## src/rtl/beat_sequencer_if.sv

```systemverilog
// Beat sequencer control/strobe bundle.
//  master: the sequencer (drives strobes, beat flags, counters, status; samples run/step/stop)
//  slave : store/accumulator side and front panel (drives run/step/stop; samples the rest)
interface beat_sequencer_if #(
  parameter int unsigned TUBE_DEPTH     = 32,
  parameter int unsigned N_ACTION_BEATS = 4
);
  localparam int unsigned BEAT_W = (N_ACTION_BEATS > 1) ? $clog2(N_ACTION_BEATS) : 1;
  localparam int unsigned CNT_W  = (TUBE_DEPTH > 1) ? $clog2(TUBE_DEPTH) : 1;

  logic              w_RUN;
  logic              w_STEP;
  logic              w_STOP_REQ;
  logic              ready_out;
  logic              ready_in;
  logic              w_HS;
  logic              w_ACTION;
  logic [BEAT_W-1:0] b_BEAT;
  logic [CNT_W-1:0]  b_SCAN_CNT;
  logic              w_FRAME;
  logic              w_INSTR_END;
  logic              w_HALTED;

  modport master (
    input  w_RUN, w_STEP, w_STOP_REQ,
    output ready_out, ready_in, w_HS, w_ACTION, b_BEAT, b_SCAN_CNT,
           w_FRAME, w_INSTR_END, w_HALTED
  );

  modport slave (
    output w_RUN, w_STEP, w_STOP_REQ,
    input  ready_out, ready_in, w_HS, w_ACTION, b_BEAT, b_SCAN_CNT,
           w_FRAME, w_INSTR_END, w_HALTED
  );
endinterface

```

## src/rtl/beat_sequencer.sv

```systemverilog
// Beat timing generator for the main store and accumulator. Interleaves one scan
// (regeneration) beat with each action beat; N_ACTION_BEATS action beats form one
// instruction. While halted only scan beats run.
//  w_CLK : system clock, rising edge
//  w_RST : asynchronous reset, active-high
//  bus   : master side of beat_sequencer_if (run/step/stop in; strobes, beat flags,
//          beat index, scan count, frame/instruction-end pulses, halted status out)
module beat_sequencer #(
  parameter int unsigned SETTLE_CYCLES  = 1,
  parameter int unsigned TUBE_DEPTH     = 32,
  parameter int unsigned N_ACTION_BEATS = 4
) (
  input logic              w_CLK,
  input logic              w_RST,
  beat_sequencer_if.master bus
);
  localparam int unsigned BEAT_W = (N_ACTION_BEATS > 1) ? $clog2(N_ACTION_BEATS) : 1;
  localparam int unsigned CNT_W  = (TUBE_DEPTH > 1) ? $clog2(TUBE_DEPTH) : 1;
  localparam int unsigned PH_W   = $clog2(SETTLE_CYCLES + 2);
  localparam logic [PH_W-1:0]   PH_LAST   = PH_W'(SETTLE_CYCLES + 1);
  localparam logic [BEAT_W-1:0] BEAT_LAST = BEAT_W'(N_ACTION_BEATS - 1);
  localparam logic [CNT_W-1:0]  CNT_LAST  = CNT_W'(TUBE_DEPTH - 1);

  typedef enum logic [1:0] {
    ST_HALT = 2'd0,
    ST_RUN  = 2'd1,
    ST_STEP = 2'd2
  } state_t;

  state_t            state_q, state_d;
  logic              active_q, active_d;       // 0 only until the first beat starts
  logic [PH_W-1:0]   ph_q, ph_d;               // cycle index within the current beat
  logic              in_instr_q, in_instr_d;   // an instruction has started and not ended
  logic              step_pend_q, step_d;
  logic              stop_pend_q, stop_d;
  logic              ready_out_q, ready_out_d;
  logic              ready_in_q, ready_in_d;
  logic              hs_q, hs_d;
  logic              action_q, action_d;
  logic [BEAT_W-1:0] beat_q, beat_d;
  logic [CNT_W-1:0]  cnt_q, cnt_d;
  logic              frame_q, frame_d;
  logic              instr_end_q, instr_end_d;
  logic              halted_q, halted_d;
  logic              in_cyc, scan_in, instr_done;

  // State and output registers
  always_ff @(posedge w_CLK or posedge w_RST) begin
    if (w_RST) begin
      state_q     <= ST_HALT;
      active_q    <= 1'b0;
      ph_q        <= '0;
      in_instr_q  <= 1'b0;
      step_pend_q <= 1'b0;
      stop_pend_q <= 1'b0;
      ready_out_q <= 1'b0;
      ready_in_q  <= 1'b0;
      hs_q        <= 1'b0;
      action_q    <= 1'b0;
      beat_q      <= '0;
      cnt_q       <= '0;
      frame_q     <= 1'b0;
      instr_end_q <= 1'b0;
      halted_q    <= 1'b1;
    end else begin
      state_q     <= state_d;
      active_q    <= active_d;
      ph_q        <= ph_d;
      in_instr_q  <= in_instr_d;
      step_pend_q <= step_d;
      stop_pend_q <= stop_d;
      ready_out_q <= ready_out_d;
      ready_in_q  <= ready_in_d;
      hs_q        <= hs_d;
      action_q    <= action_d;
      beat_q      <= beat_d;
      cnt_q       <= cnt_d;
      frame_q     <= frame_d;
      instr_end_q <= instr_end_d;
      halted_q    <= halted_d;
    end
  end

  // Next-state and next-output logic; registered values describe the coming cycle
  always_comb begin
    state_d     = state_q;
    active_d    = 1'b1;
    ph_d        = '0;
    in_instr_d  = in_instr_q;
    hs_d        = hs_q;
    action_d    = action_q;
    beat_d      = beat_q;
    cnt_d       = cnt_q;
    frame_d     = 1'b0;
    instr_end_d = 1'b0;

    in_cyc     = active_q && (ph_q == PH_LAST);
    scan_in    = in_cyc && hs_q;
    instr_done = in_cyc && action_q && (beat_q == BEAT_LAST);

    step_d = step_pend_q | bus.w_STEP;
    stop_d = stop_pend_q | ((state_q != ST_HALT) && bus.w_STOP_REQ);

    // Run control is only evaluated at beat/instruction boundaries
    unique case (state_q)
      ST_HALT: begin
        if (scan_in) begin
          if (bus.w_RUN) begin
            state_d = ST_RUN;
          end else if (step_pend_q) begin
            state_d = ST_STEP;
            step_d  = bus.w_STEP;   // a step arriving this very cycle is kept
          end
        end
      end
      ST_RUN: begin
        if (instr_done && (!bus.w_RUN || stop_d)) state_d = ST_HALT;
      end
      ST_STEP: begin
        if (instr_done) state_d = ST_HALT;
      end
      default: state_d = ST_HALT;
    endcase

    if (instr_done) begin
      stop_d     = 1'b0;
      in_instr_d = 1'b0;
    end

    if (active_q && (ph_q != PH_LAST)) ph_d = ph_q + 1'b1;

    // Beat type is decided at the OUT cycle using the post-transition state
    if (ph_d == '0) begin
      if (hs_q && (state_d != ST_HALT)) begin
        hs_d       = 1'b0;
        action_d   = 1'b1;
        beat_d     = in_instr_q ? beat_q + 1'b1 : '0;
        in_instr_d = 1'b1;
      end else begin
        hs_d     = 1'b1;
        action_d = 1'b0;
      end
    end

    ready_out_d = (ph_d == '0);
    ready_in_d  = (ph_d == PH_LAST);

    // Scan count advances with the IN strobe of each scan beat
    if (ready_in_d && hs_d) begin
      frame_d = (cnt_q == CNT_LAST);
      cnt_d   = frame_d ? '0 : cnt_q + 1'b1;
    end

    instr_end_d = instr_done;
    halted_d    = (state_d == ST_HALT);
  end

  assign bus.ready_out   = ready_out_q;
  assign bus.ready_in    = ready_in_q;
  assign bus.w_HS        = hs_q;
  assign bus.w_ACTION    = action_q;
  assign bus.b_BEAT      = beat_q;
  assign bus.b_SCAN_CNT  = cnt_q;
  assign bus.w_FRAME     = frame_q;
  assign bus.w_INSTR_END = instr_end_q;
  assign bus.w_HALTED    = halted_q;
endmodule
```

## src/flat_wrapper.sv

```systemverilog
// flat-port wrapper written by rule: the top's interface ports become plain ports
module beat_sequencer_flat 
#(
  parameter int unsigned SETTLE_CYCLES  = 1,
  parameter int unsigned TUBE_DEPTH     = 32,
  parameter int unsigned N_ACTION_BEATS = 4
)
  (w_CLK, w_RST, bus_w_RUN, bus_w_STEP, bus_w_STOP_REQ, bus_ready_out, bus_ready_in, bus_w_HS, bus_w_ACTION, bus_b_BEAT, bus_b_SCAN_CNT, bus_w_FRAME, bus_w_INSTR_END, bus_w_HALTED);
  beat_sequencer_if #(.TUBE_DEPTH(TUBE_DEPTH), .N_ACTION_BEATS(N_ACTION_BEATS)) bus_i ();
  input logic w_CLK;
  input logic w_RST;
  input wire logic [$bits(bus_i.w_RUN)-1:0] bus_w_RUN;
  input wire logic [$bits(bus_i.w_STEP)-1:0] bus_w_STEP;
  input wire logic [$bits(bus_i.w_STOP_REQ)-1:0] bus_w_STOP_REQ;
  output wire logic [$bits(bus_i.ready_out)-1:0] bus_ready_out;
  output wire logic [$bits(bus_i.ready_in)-1:0] bus_ready_in;
  output wire logic [$bits(bus_i.w_HS)-1:0] bus_w_HS;
  output wire logic [$bits(bus_i.w_ACTION)-1:0] bus_w_ACTION;
  output wire logic [$bits(bus_i.b_BEAT)-1:0] bus_b_BEAT;
  output wire logic [$bits(bus_i.b_SCAN_CNT)-1:0] bus_b_SCAN_CNT;
  output wire logic [$bits(bus_i.w_FRAME)-1:0] bus_w_FRAME;
  output wire logic [$bits(bus_i.w_INSTR_END)-1:0] bus_w_INSTR_END;
  output wire logic [$bits(bus_i.w_HALTED)-1:0] bus_w_HALTED;
  assign bus_i.w_RUN = bus_w_RUN;
  assign bus_i.w_STEP = bus_w_STEP;
  assign bus_i.w_STOP_REQ = bus_w_STOP_REQ;
  assign bus_ready_out = bus_i.ready_out;
  assign bus_ready_in = bus_i.ready_in;
  assign bus_w_HS = bus_i.w_HS;
  assign bus_w_ACTION = bus_i.w_ACTION;
  assign bus_b_BEAT = bus_i.b_BEAT;
  assign bus_b_SCAN_CNT = bus_i.b_SCAN_CNT;
  assign bus_w_FRAME = bus_i.w_FRAME;
  assign bus_w_INSTR_END = bus_i.w_INSTR_END;
  assign bus_w_HALTED = bus_i.w_HALTED;
  beat_sequencer #(.SETTLE_CYCLES(SETTLE_CYCLES), .TUBE_DEPTH(TUBE_DEPTH), .N_ACTION_BEATS(N_ACTION_BEATS)) u_core (.w_CLK(w_CLK), .w_RST(w_RST), .bus(bus_i));
endmodule
```

## config.mk

```make
export PLATFORM = asap7
export DESIGN_NAME = beat_sequencer_flat
export DESIGN_NICKNAME = d
export VERILOG_FILES = /design/src/rtl/beat_sequencer_if.sv /design/src/rtl/beat_sequencer.sv /design/src/flat_wrapper.sv
export SDC_FILE = /design/constraint.sdc
export NUM_CORES = 1
export LEC_CHECK = 0
export ABC_AREA = 1
export BUFFER_PORTS_ARGS = -buffer_cell BUFx2_ASAP7_75t_R
export CAP_MARGIN = 20
export CORE_MARGIN = 1.5
export CORE_UTILIZATION = 55
export CORNER = WC
export CTS_CLUSTER_SIZE = 28
export DETAILED_ROUTE_END_ITERATION = 8
export PLACE_DENSITY = 0.83
export REMOVE_ABC_BUFFERS = 1
export SLEW_MARGIN = 10
export SYNTH_ARGS = -nofsm -noshare
export SYNTH_HDL_FRONTEND = slang
export SYNTH_SLANG_ARGS = --single-unit
export TNS_END_PERCENT = 5
```

## constraint.sdc

```tcl
# times in ps, capacitances in fF
create_clock -name w_CLK -period 875 [get_ports w_CLK]
set_input_delay 175 -clock w_CLK [delete_from_list [all_inputs] [get_ports w_CLK]]
set_output_delay 175 -clock w_CLK [all_outputs]
set_load 1 [all_outputs]
```

==> summary.md, run 1 <==
| Metric | Value |
|---|---|
| Run status | `finished, final reports clean` |
| Relative slew slack | `57.1%` |
| PortBufs | `18` |
| Crit path required time | `700 ps` |
| Startpoint types | `flop` |
| Die ar. | `71.6 um^2` |
| Core area | `27.7 um^2` |
| Synth top area cells | `DFFASRHQNx1, INVx1, NOR2x1` |
| Largest family of logic cells by synthesized area | `simple AND/OR/NAND/NOR gates` |
| Root Driver | `BUFx2` |
| Synthesized area | `16.4 um^2` |
| Mean Syn Cell Area | `0.153 um^2` |
| Pleak | `178 nW` |
| Yosys cell types | `22` |
| GRT overflow | `0` |
| Sequential share of the synthesized area | `48.5%` |
| Max stage delay on crit path | `129 ps` |
| Crit Path Max Fanout | `3` |
| Row cnt | `19` |
| NetSw | `0.0317 mW` |
| Via count | `1009` |
| Fin util | `72.6%` |
| Setup Fix Bufs, Post-CTS | `0` |
| Share of cells above drive strength 1 | `30.5%` |
| P_int | `0.0447 mW` |
| Clock power share | `13.0%` |
| Die Y-Extent | `8.46 um` |
| Simple-gate share of the synthesized area | `26.4%` |
| Setup slack at placement | `440 ps` |
| Setup CP Type | `reg2out` |
| Routability cong. | `0.504` |
| RSZ-0062 raised after global routing | `false` |
| Die width | `8.46 um` |
| Cts repair resizes | `0` |
| Synthesized flop and latch total | `21` |
| Vias in the first global route | `1001` |
| GRT Util Overall | `4.71%` |
| Clock skew | `7.66 ps` |
| Max clock buf depth | `2` |
| Final Max Slew Viols | `0` |
| Max cap viols | `0` |
| Fmax | `2190 MHz` |
| DP HPWL | `204 um` |
| Initial DRC Count | `4` |
| Top Ports | `19` |
| First-pass GRT wire length | `436 um` |
| Final Critical Period | `456 ps` |
| Gate power share | `43.3%` |
| Yosys top cell by area | `DFFASRHQNx1` |
| Hold slack | `89.2 ps` |
| Layout area overhead | `22.6%` |
| # clock sinks | `21` |
| Warning count from the yosys run | `1` |
| Worst-path cell chain | `INVx1 -> BUFx2` |
| Post-DR wirelength/cell | `1.32 um` |
| M4 wire len | `22 um` |
| WL M3 | `121 um` |
| CTS tree | `built` |
| Post-route non-filler standard cell count | `189` |
| Vias per cell | `5.34` |
| Drt first pass iters | `2` |
| CTS Hold Buffers Added | `0` |
| Compound-Gate Fraction of Synth Area | `12.0%` |
| M2 wire length | `91 um` |
| Fin crit share | `52.1%` |
| VDD IR max | `2.35 mV` |
| Top cell type's share of synthesized area | `48.5%` |
| Fin nets | `157` |
| R2R setup slack | `440 ps` |
| Largest net degree at the start of global routing | `22` |
| Endpoints failing hold | `0` |
| Flop pwr share | `43.8%` |
| Sw Share | `41.4%` |
| CTS buffer count | `3` |
| Antenna-violating nets left | `0` |
| DR DRC count | `0` |
| HP Class | `reg2reg` |
| Arr. time, crit path | `281 ps` |
| Final setup viols | `0` |
| Ant diodes | `0` |
| Post-synthesis xor/xnor area fraction | `4.89%` |
| Total negative slack | `0 ps` |
| Htree depth | `1` |
| Pwr/cell area | `3810 nW/um^2` |
| Initial core utilization | `59.2%` |
| Endpoint class of the critical path | `output port` |
| Gate Count Post-Synth | `107` |
| Adder-Cell Fraction of Synth Area | `0%` |
| Placed Cells incl. Taps | `185` |
| Worst path slowest cell | `DFFASRHQNx1` |
| Worst setup margin | `419 ps` |
| Slew @ Worst Pin | `137 ps` |
| Clock Latency Late Sink | `69 ps` |
| WL final | `249 um` |
| CTS clk-pin slew, worst paths | `54 ps` |
==> kinds of logic (layout without fill, tap and decap cells) <==
| kind of cell | count (synthesis) | in the layout |
|---|---|---|
| AOI/OAI and AO/OA | 17 | 17 |
| xor gates and xnor gates | 5 | 5 |
| buffers and inverters | 27 | 50 |
| DFF | 21 | 21 |
| other | 1 | 22 |
| and+or+nand+nor | 36 | 36 |
==> cell type report <==
| type | instances | area (um^2) |
|---|---|---|
| fill | 144 | 7.60 |
| clock buffer | 4 | 0.292 |
| sequential | 21 | 7.96 |
| inverter | 27 | 1.30 |
| tie | 22 | 0.962 |
| tap | 38 | 1.11 |
| multi-input combinational | 58 | 7.10 |
| timing repair buffer | 19 | 1.39 |
==> sequential cells by signal (all words and copies together) (netlist names), 2 cells and up <==
signal / count
u_core.bus.b_SCAN_CNT: 5
u_core.bus.b_BEAT: 2
u_core.ph_q: 2
u_core.state_q: 2
==> stage by stage <==
step / cell area [um^2] / power [mW]
2_1_floorplan: 17.3 / 0.0588
3_3_place_gp: 19.8 / 0.0668
3_5_place_dp: 19.8 / 0.0675
4_1_cts: 20.1 / 0.0773
5_1_grt: 20.1 / 0.0800
6_report: 20.1 / 0.0765
==> power groups by stage <==
| stage | Sequential [mW] | Clock, mW | Combinational [mW] |
|---|---|---|---|
| 2_1_floorplan | 0.0334 | 0 | 0.0254 |
| 3_3_place_gp | 0.0340 | 0 | 0.0328 |
| 3_5_place_dp | 0.0342 | 0 | 0.0334 |
| 4_1_cts | 0.0336 | 0.0102 | 0.0335 |
| 5_1_grt | 0.0340 | 0.0108 | 0.0352 |
| 6_report | 0.0335 | 0.00993 | 0.0331 |
==> worst max-delay path, delay by kind of cell, from the launching register on <==
family / cells / cell delay (ps)
DFF: 1 / 129
buffers and inverters: 2 / 85
==> synthesized netlist by cell type <==
| library cell | n |
|---|---|
| AND2x2 | 2 |
| AND3x1 | 4 |
| AND4x1 | 1 |
| AND4x2 | 1 |
| AO21x1 | 2 |
| AOI21x1 | 5 |
| DFFASRHQNx1 | 21 |
| INVx1 | 20 |
| INVx2 | 6 |
| INVx3 | 1 |
| NAND2x1 | 5 |
| NAND2x2 | 3 |
| NAND3x1 | 5 |
| NOR2x1 | 10 |
| NOR2x2 | 2 |
| NOR3x1 | 1 |
| NOR3x2 | 2 |
| OA21x2 | 1 |
| OAI21x1 | 7 |
| OAI22x1 | 2 |
| TIEHIx1 | 1 |
| XOR2x2 | 5 |
==> path summary, 6_finish.rpt <==
path,depth (start not counted),from,endpoint
setup / recovery,2,u_core.bus.b_BEAT[1],bus_b_BEAT[1]
hold / removal,1,u_core.step_pend_q,u_core.step_pend_q
setup reg to reg,7,u_core.ph_q[1],u_core.bus.b_SCAN_CNT[3]
hold reg to reg,1,u_core.step_pend_q,u_core.step_pend_q
max in group asynchronous,3,w_RST,u_core.bus.w_HALTED
min in group asynchronous,3,w_RST,u_core.state_q[1]
==> layer usage <==
layer	up-vias	part of all wire (%)	track usage, %
M1	391	-	-
M2	553	37	10.2
M3	51	49	9.39
M4	14	8.8	1.83
M5	0	5.2	1.62
M6	0	0	0
M7	-	0	0
==> layout by cell type, fill, tap and decap left out <==
cell | netlist | final
AND3x1 | 4 | 4
NOR3x2 | 2 | 2
DFFASRHQNx1 | 21 | 21
NOR3x1 | 1 | 1
XOR2x2 | 5 | 5
INVx1 | 20 | 20
AND4x2 | 1 | 1
NAND2x2 | 3 | 3
TIEHIx1 | 1 | 22
INVx2 | 6 | 6
NAND3x1 | 5 | 5
AO21x1 | 2 | 2
AND2x2 | 2 | 2
NAND2x1 | 5 | 5
NOR2x1 | 10 | 10
AOI21x1 | 5 | 5
OAI21x1 | 7 | 7
AND4x1 | 1 | 1
NOR2x2 | 2 | 2
INVx3 | 1 | 1
OAI22x1 | 2 | 2
OA21x2 | 1 | 1
BUFx2 | 0 | 23
Note: power is estimated with default switching activity, not from simulation.
==> run 2, diff against run 1 <==
CORE_UTILIZATION = 51   (was 55)
PLACE_DENSITY = 0.81   (was 0.83)
clock period = 370 ps   (was 875 ps; I/O delays follow)
==> summary.md, run 2 (synthesis gave the netlist of run 1 again) <==
| Metric | Value |
|---|---|
| Run status | `complete, but fails checks (was finished, final reports clean)` |
| Violations in the final reports | `negative setup slack` |
| Ant diodes | `0 (unchanged)` |
| CTS buffer count | `3 (unchanged)` |
| CTS clk-pin slew, worst paths | `57 ps (was 54 ps)` |
| # clock sinks | `21 (unchanged)` |
| GRT overflow | `0 (unchanged)` |
| CTS Hold Buffers Added | `0 (unchanged)` |
| DR DRC count | `0 (unchanged)` |
| Die ar. | `75.2 um^2 (was 71.6 um^2)` |
| DP HPWL | `245 um (was 204 um)` |
| Routability cong. | `0.499 (was 0.504)` |
| Drt first pass iters | `2 (unchanged)` |
| Max clock buf depth | `2 (unchanged)` |
| Clock skew | `6.22 ps (was 7.66 ps)` |
| Commonest cells after routing, fill and taps aside | `BUFx2, TIEHIx1, DFFASRHQNx1 (unchanged)` |
| PortBufs | `18 (unchanged)` |
| Die width | `8.67 um (was 8.46 um)` |
| Clock Latency Late Sink | `70 ps (was 69 ps)` |
| Vias per cell | `5.25 (was 5.34)` |
| Final Max Slew Viols | `0 (unchanged)` |
| Max cap viols | `0 (unchanged)` |
| Startpoint types | `flop (unchanged)` |
| Endpoint class of the critical path | `flop (was output port)` |
| Row cnt | `20 (was 19)` |
| Antenna-violating nets left | `0 (unchanged)` |
| First-pass GRT wire length | `498 um (was 436 um)` |
| Endpoints failing hold | `0 (unchanged)` |
| Fmax | `2700 MHz` |
| Vias in the first global route | `1112 (was 1001)` |
| Initial DRC Count | `9 (was 4)` |
| Total negative slack | `-0.672 ps (was 0 ps)` |
| Share of cells above drive strength 1 | `42.0% (was 30.5%)` |
| RSZ-0062 raised after global routing | `true (was false)` |
| Commonest non-fill, non-tap cell in the layout | `BUFx2 (unchanged)` |
| M4 wire len | `24 um (was 22 um)` |
| Die Y-Extent | `8.67 um (was 8.46 um)` |
| Fin nets | `182 (was 157)` |
| M2 wire length | `100 um (was 91 um)` |
| Largest net degree at the start of global routing | `16 (was 22)` |
| Post-DR wirelength/cell | `1.36 um (was 1.32 um)` |
| HP Class | `in2async (was reg2reg)` |
| Crit path required time | `409 ps (was 700 ps)` |
| Arr. time, crit path | `410 ps (was 281 ps)` |
| Setup slack at placement | `6.17 ps (was 440 ps)` |
| Area occupied by multi-input gates | `7.23 um^2 (was 7.10 um^2)` |
| FILL cells | `146 (was 144)` |
| Root Driver | `BUFx2 (unchanged)` |
| Hold slack | `10.4 ps (was 89.2 ps)` |
| WL final | `294 um (was 249 um)` |
| Relative slew slack | `68.5% (was 57.1%)` |
| Final setup viols | `1 (was 0)` |
| Worst setup margin | `-0.672 ps (was 419 ps)` |
| Via count | `1133 (was 1009)` |
| WL M3 | `155 um (was 121 um)` |
| Setup CP Type | `reg2reg (was reg2out)` |
| Htree depth | `1 (unchanged)` |
| CTS tree | `built (unchanged)` |
| Fin crit share | `100%` |
| Sequential Area | `7.96 um^2 (unchanged)` |
| Initial core utilization | `54.1% (was 59.2%)` |
| Core area | `30.3 um^2 (was 27.7 um^2)` |
| Worst R2R Path Depth | `8 (was 7)` |
| Final Critical Period | `371 ps` |
| Top Ports | `19 (unchanged)` |
| Max reg flops | `5 (unchanged)` |
| Pwr/cell area | `9200 nW/um^2 (was 3810 nW/um^2)` |
| GRT Util Overall | `5.09% (was 4.71%)` |
| Crit Path Max Fanout | `5 (was 3)` |
| VDD IR max | `5.87 mV (was 2.35 mV)` |
| Layout area overhead | `38.1% (was 22.6%)` |
| Slew @ Worst Pin | `101 ps (was 137 ps)` |
| Pleak | `234 nW (was 178 nW)` |
-- run 2: cell types whose count changed in the layout (fill, tap and decap cells not counted), sizes merged --
| cell | previous run | this run |
|---|---|---|
| BUF | 23 | 48 |
-- run 2: path summary, 6_finish.rpt --
path,from,end,slack [ps]
worst min-delay path,w_RST,u_core.bus.w_ACTION,10
worst max register to register,u_core.ph_q[0],u_core.in_instr_q,-0.7
worst max-delay path,u_core.ph_q[0],u_core.in_instr_q,-0.7
worst min register to register,u_core.step_pend_q,u_core.step_pend_q,87
min in group w_CLK,bus_w_STEP,u_core.step_pend_q,17
max in group asynchronous,w_RST,u_core.state_q[1],240
-- run 2: metrics by stage --
step,power [mW],utilization (%),instance area (um^2),cells
3_5_place_dp,0.172,70.7,21.4,206
5_1_grt,0.217,74.7,22.7,216
3_3_place_gp,0.169,70.7,21.4,206
6_report,0.209,74.7,22.7,216
2_1_floorplan,0.139,-,17.3,128
4_1_cts,0.204,72.2,21.9,210
-- run 2: critical path, stage by stage, from the launching register on --
cell and delay (ps):
DFFASRHQNx1 111, INVx2 31, NOR3x2 30, NAND3x1 39
NOR2x2 25, INVx2 14, AOI21x1 28, BUFx2 40
OAI22x1 20
-- run 2: where the power goes --
part | total (mW) | switching (mW) | internal, mW
Clock | 0.0317 | 0.0163 | 0.0154
Combinational | 0.102 | 0.0545 | 0.0473
Sequential | 0.0748 | 0.0118 | 0.0630
-- run 2: layer usage --
metal	GRT usage, %	part of all wire, %
M2	9.98	34
M3	11.0	53
M4	1.70	8.2
M5	2.00	4.4
M6	0	0
M7	0	0
-- run 2: cell type report --
type	instances	area share, %
Tie cell	22	4.25
Inverter	27	5.98
Timing Repair Buffer	44	15.7
Tap cell	40	5.15
Sequential cell	21	35.1
Clock buffer	4	1.87
Multi-Input combinational cell	58	31.9
-- run 2: timing repair --
item | in CTS | in global routing
setup buffers | 0 | 6
gates resized for setup | 2 | 10
endpoints found under the setup margin | 2 | 10
pin swaps | 0 | 11
==> run 3, diff against run 2 <==
BUFFER_PORTS_ARGS = -buffer_cell BUFx4_ASAP7_75t_R   (was -buffer_cell BUFx2_ASAP7_75t_R)
==> summary.md, run 3 (synthesis gave the netlist of run 1 again) <==
| Metric | Value |
|---|---|
| DP HPWL | `242 um (was 245 um)` |
| Htree depth | `1 (unchanged)` |
| HP Class | `in2reg (was in2async)` |
| Via count | `1113 (was 1133)` |
| Max cap viols | `0 (unchanged)` |
| Antenna-violating nets left | `0 (unchanged)` |
| Endpoint class of the critical path | `flop (unchanged)` |
| Fin crit share | `101% (was 100%)` |
| Fin area | `22.8 um^2 (was 22.7 um^2)` |
| Routability cong. | `0.494 (was 0.499)` |
| CTS tree | `built (unchanged)` |
| Slew @ Worst Pin | `85.4 ps (was 101 ps)` |
| PortBufs | `18 (unchanged)` |
| Total negative slack | `-4.25 ps (was -0.672 ps)` |
| GRT overflow | `0 (unchanged)` |
| Crit path required time | `415 ps (was 409 ps)` |
| Endpoints failing hold | `0 (unchanged)` |
| Final Critical Period | `372 ps (was 371 ps)` |
| # clock sinks | `21 (unchanged)` |
| Fmax | `2680 MHz (was 2700 MHz)` |
| Share of cells above drive strength 1 | `40.5% (was 42.0%)` |
| Ant diodes | `0 (unchanged)` |
| WL final | `295 um (was 294 um)` |
| Die ar. | `75.2 um^2 (unchanged)` |
| Worst setup margin | `-2.44 ps (was -0.672 ps)` |
| Startpoint types | `flop (unchanged)` |
| Max reg flops | `5 (unchanged)` |
| Final setup viols | `2 (was 1)` |
| First-pass GRT wire length | `511 um (was 498 um)` |
| Total power | `0.214 mW (was 0.209 mW)` |
| Initial core utilization | `54.1% (unchanged)` |
| Largest net degree at the start of global routing | `13 (was 16)` |
| Fin util | `75.2% (was 74.7%)` |
| Clock skew | `6.57 ps (was 6.22 ps)` |
| CTS clk-pin slew, worst paths | `56 ps (was 57 ps)` |
| Vias in the first global route | `1140 (was 1112)` |
| Clock Latency Late Sink | `70 ps (about the same)` |
| Root Driver | `BUFx2 (unchanged)` |
| Max clock buf depth | `2 (unchanged)` |
| GRT Util Overall | `5.14% (was 5.09%)` |
| Violations in the final reports | `negative setup slack (unchanged)` |
| Commonest non-fill, non-tap cell in the layout | `TIEHIx1 (was BUFx2)` |
| Core area | `30.3 um^2 (unchanged)` |
| Post-DR wirelength/cell | `1.38 um (was 1.36 um)` |
| DR DRC count | `0 (unchanged)` |
| Die Y-Extent | `8.67 um (unchanged)` |
| Fin nets | `179 (was 182)` |
| Crit Path Max Fanout | `3 (was 5)` |
| RSZ-0062 raised after global routing | `true (unchanged)` |
| Setup CP Type | `reg2reg (unchanged)` |
| Arr. time, crit path | `417 ps (was 410 ps)` |
| Drt first pass iters | `2 (unchanged)` |
| Relative slew slack | `73.3% (was 68.5%)` |
| Layout area overhead | `39.1% (was 38.1%)` |
| Commonest cells after routing, fill and taps aside | `TIEHIx1, DFFASRHQNx1, INVx1 (was BUFx2, TIEHIx1, DFFASRHQNx1)` |
| Pleak | `245 nW (was 234 nW)` |
| Row cnt | `20 (unchanged)` |
| CTS Hold Buffers Added | `0 (unchanged)` |
| Vias per cell | `5.23 (was 5.25)` |
| Die width | `8.67 um (unchanged)` |
| Final Max Slew Viols | `0 (unchanged)` |
| Pwr/cell area | `9390 nW/um^2 (was 9200 nW/um^2)` |
| VDD IR max | `5.93 mV (was 5.87 mV)` |
| Initial DRC Count | `26 (was 9)` |
| CTS buffer count | `3 (unchanged)` |
| Placed Area | `22.0 um^2 (was 21.4 um^2)` |
| Run status | `complete, but fails checks (unchanged)` |
| Top Ports | `19 (unchanged)` |
-- run 3: cell count changes in the layout (fill, tap and decap cells not counted), sizes merged --
cell	previous run	this run
BUF	48	45
-- run 3: worst paths after layout --
path	from	to	slack (ps)	cells after the start
max	u_core.state_q[1]	u_core.bus.b_BEAT[1]	-2	8
min	bus_w_STEP	u_core.step_pend_q	31	3
max reg2reg	u_core.state_q[1]	u_core.bus.b_BEAT[1]	-2	8
min reg2reg	u_core.step_pend_q	u_core.step_pend_q	87	1
max in group asynchronous	w_RST	u_core.bus.w_HALTED	262	3
min in group asynchronous	w_RST	u_core.bus.b_SCAN_CNT[2]	45	3
-- run 3: cell type report --
class                   instances  area, um^2
flip-flops and latches         21        7.96
well taps                      40        1.17
fillers                       155        7.51
inverters                      27        1.36
clock buffers                   4       0.423
repair buffers                 41        3.85
tie cells                      22       0.962
multi-input cells              58        7.10
-- run 3: per-layer routing --
metal  vias to the layer above  track usage, %  wire [um]
M7                           -               0          0
M6                           0               0          0
M5                           0            1.89         12
M4                          17            1.86         27
M3                          71            10.5        153
M2                         590            10.8        101
M1                         435               -          -
-- run 3: timing repair --
| item | 4_1_cts | 5_1_grt |
|---|---|---|
| endpoints found under the hold margin | 0 | 0 |
| setup endpoints to repair | 6 | 9 |
| cloned | 0 | 0 |
| resized for setup | 3 | 8 |
| pin swaps | 0 | 2 |
| setup buffers | 1 | 1 |
-- run 3: per-stage QoR --
stage	worst slack (ps)	hold WS [ps]	instances
2_1_floorplan	-39.3	76.0	128
3_3_place_gp	10.8	88.5	207
3_5_place_dp	3.91	88.7	207
4_1_cts	-3.14	32.2	212
5_1_grt	-17.1	28.4	213
6_report	-2.44	31.3	213
-- run 3: critical path, stage by stage (launching register included) --
cell and delay (ps):
DFFASRHQNx1 121, NAND2x2 25, AOI21x1 27, AND2x2 40, NOR2x2 19, BUFx3 32
OAI21x1 31, NAND3x1 28, NAND2x2 23
-- run 3: report_power, final --
| part | internal, mW | switching, mW |
|---|---|---|
| clock | 0.0154 | 0.0162 |
| combinational | 0.0538 | 0.0549 |
| sequential | 0.0630 | 0.0107 |
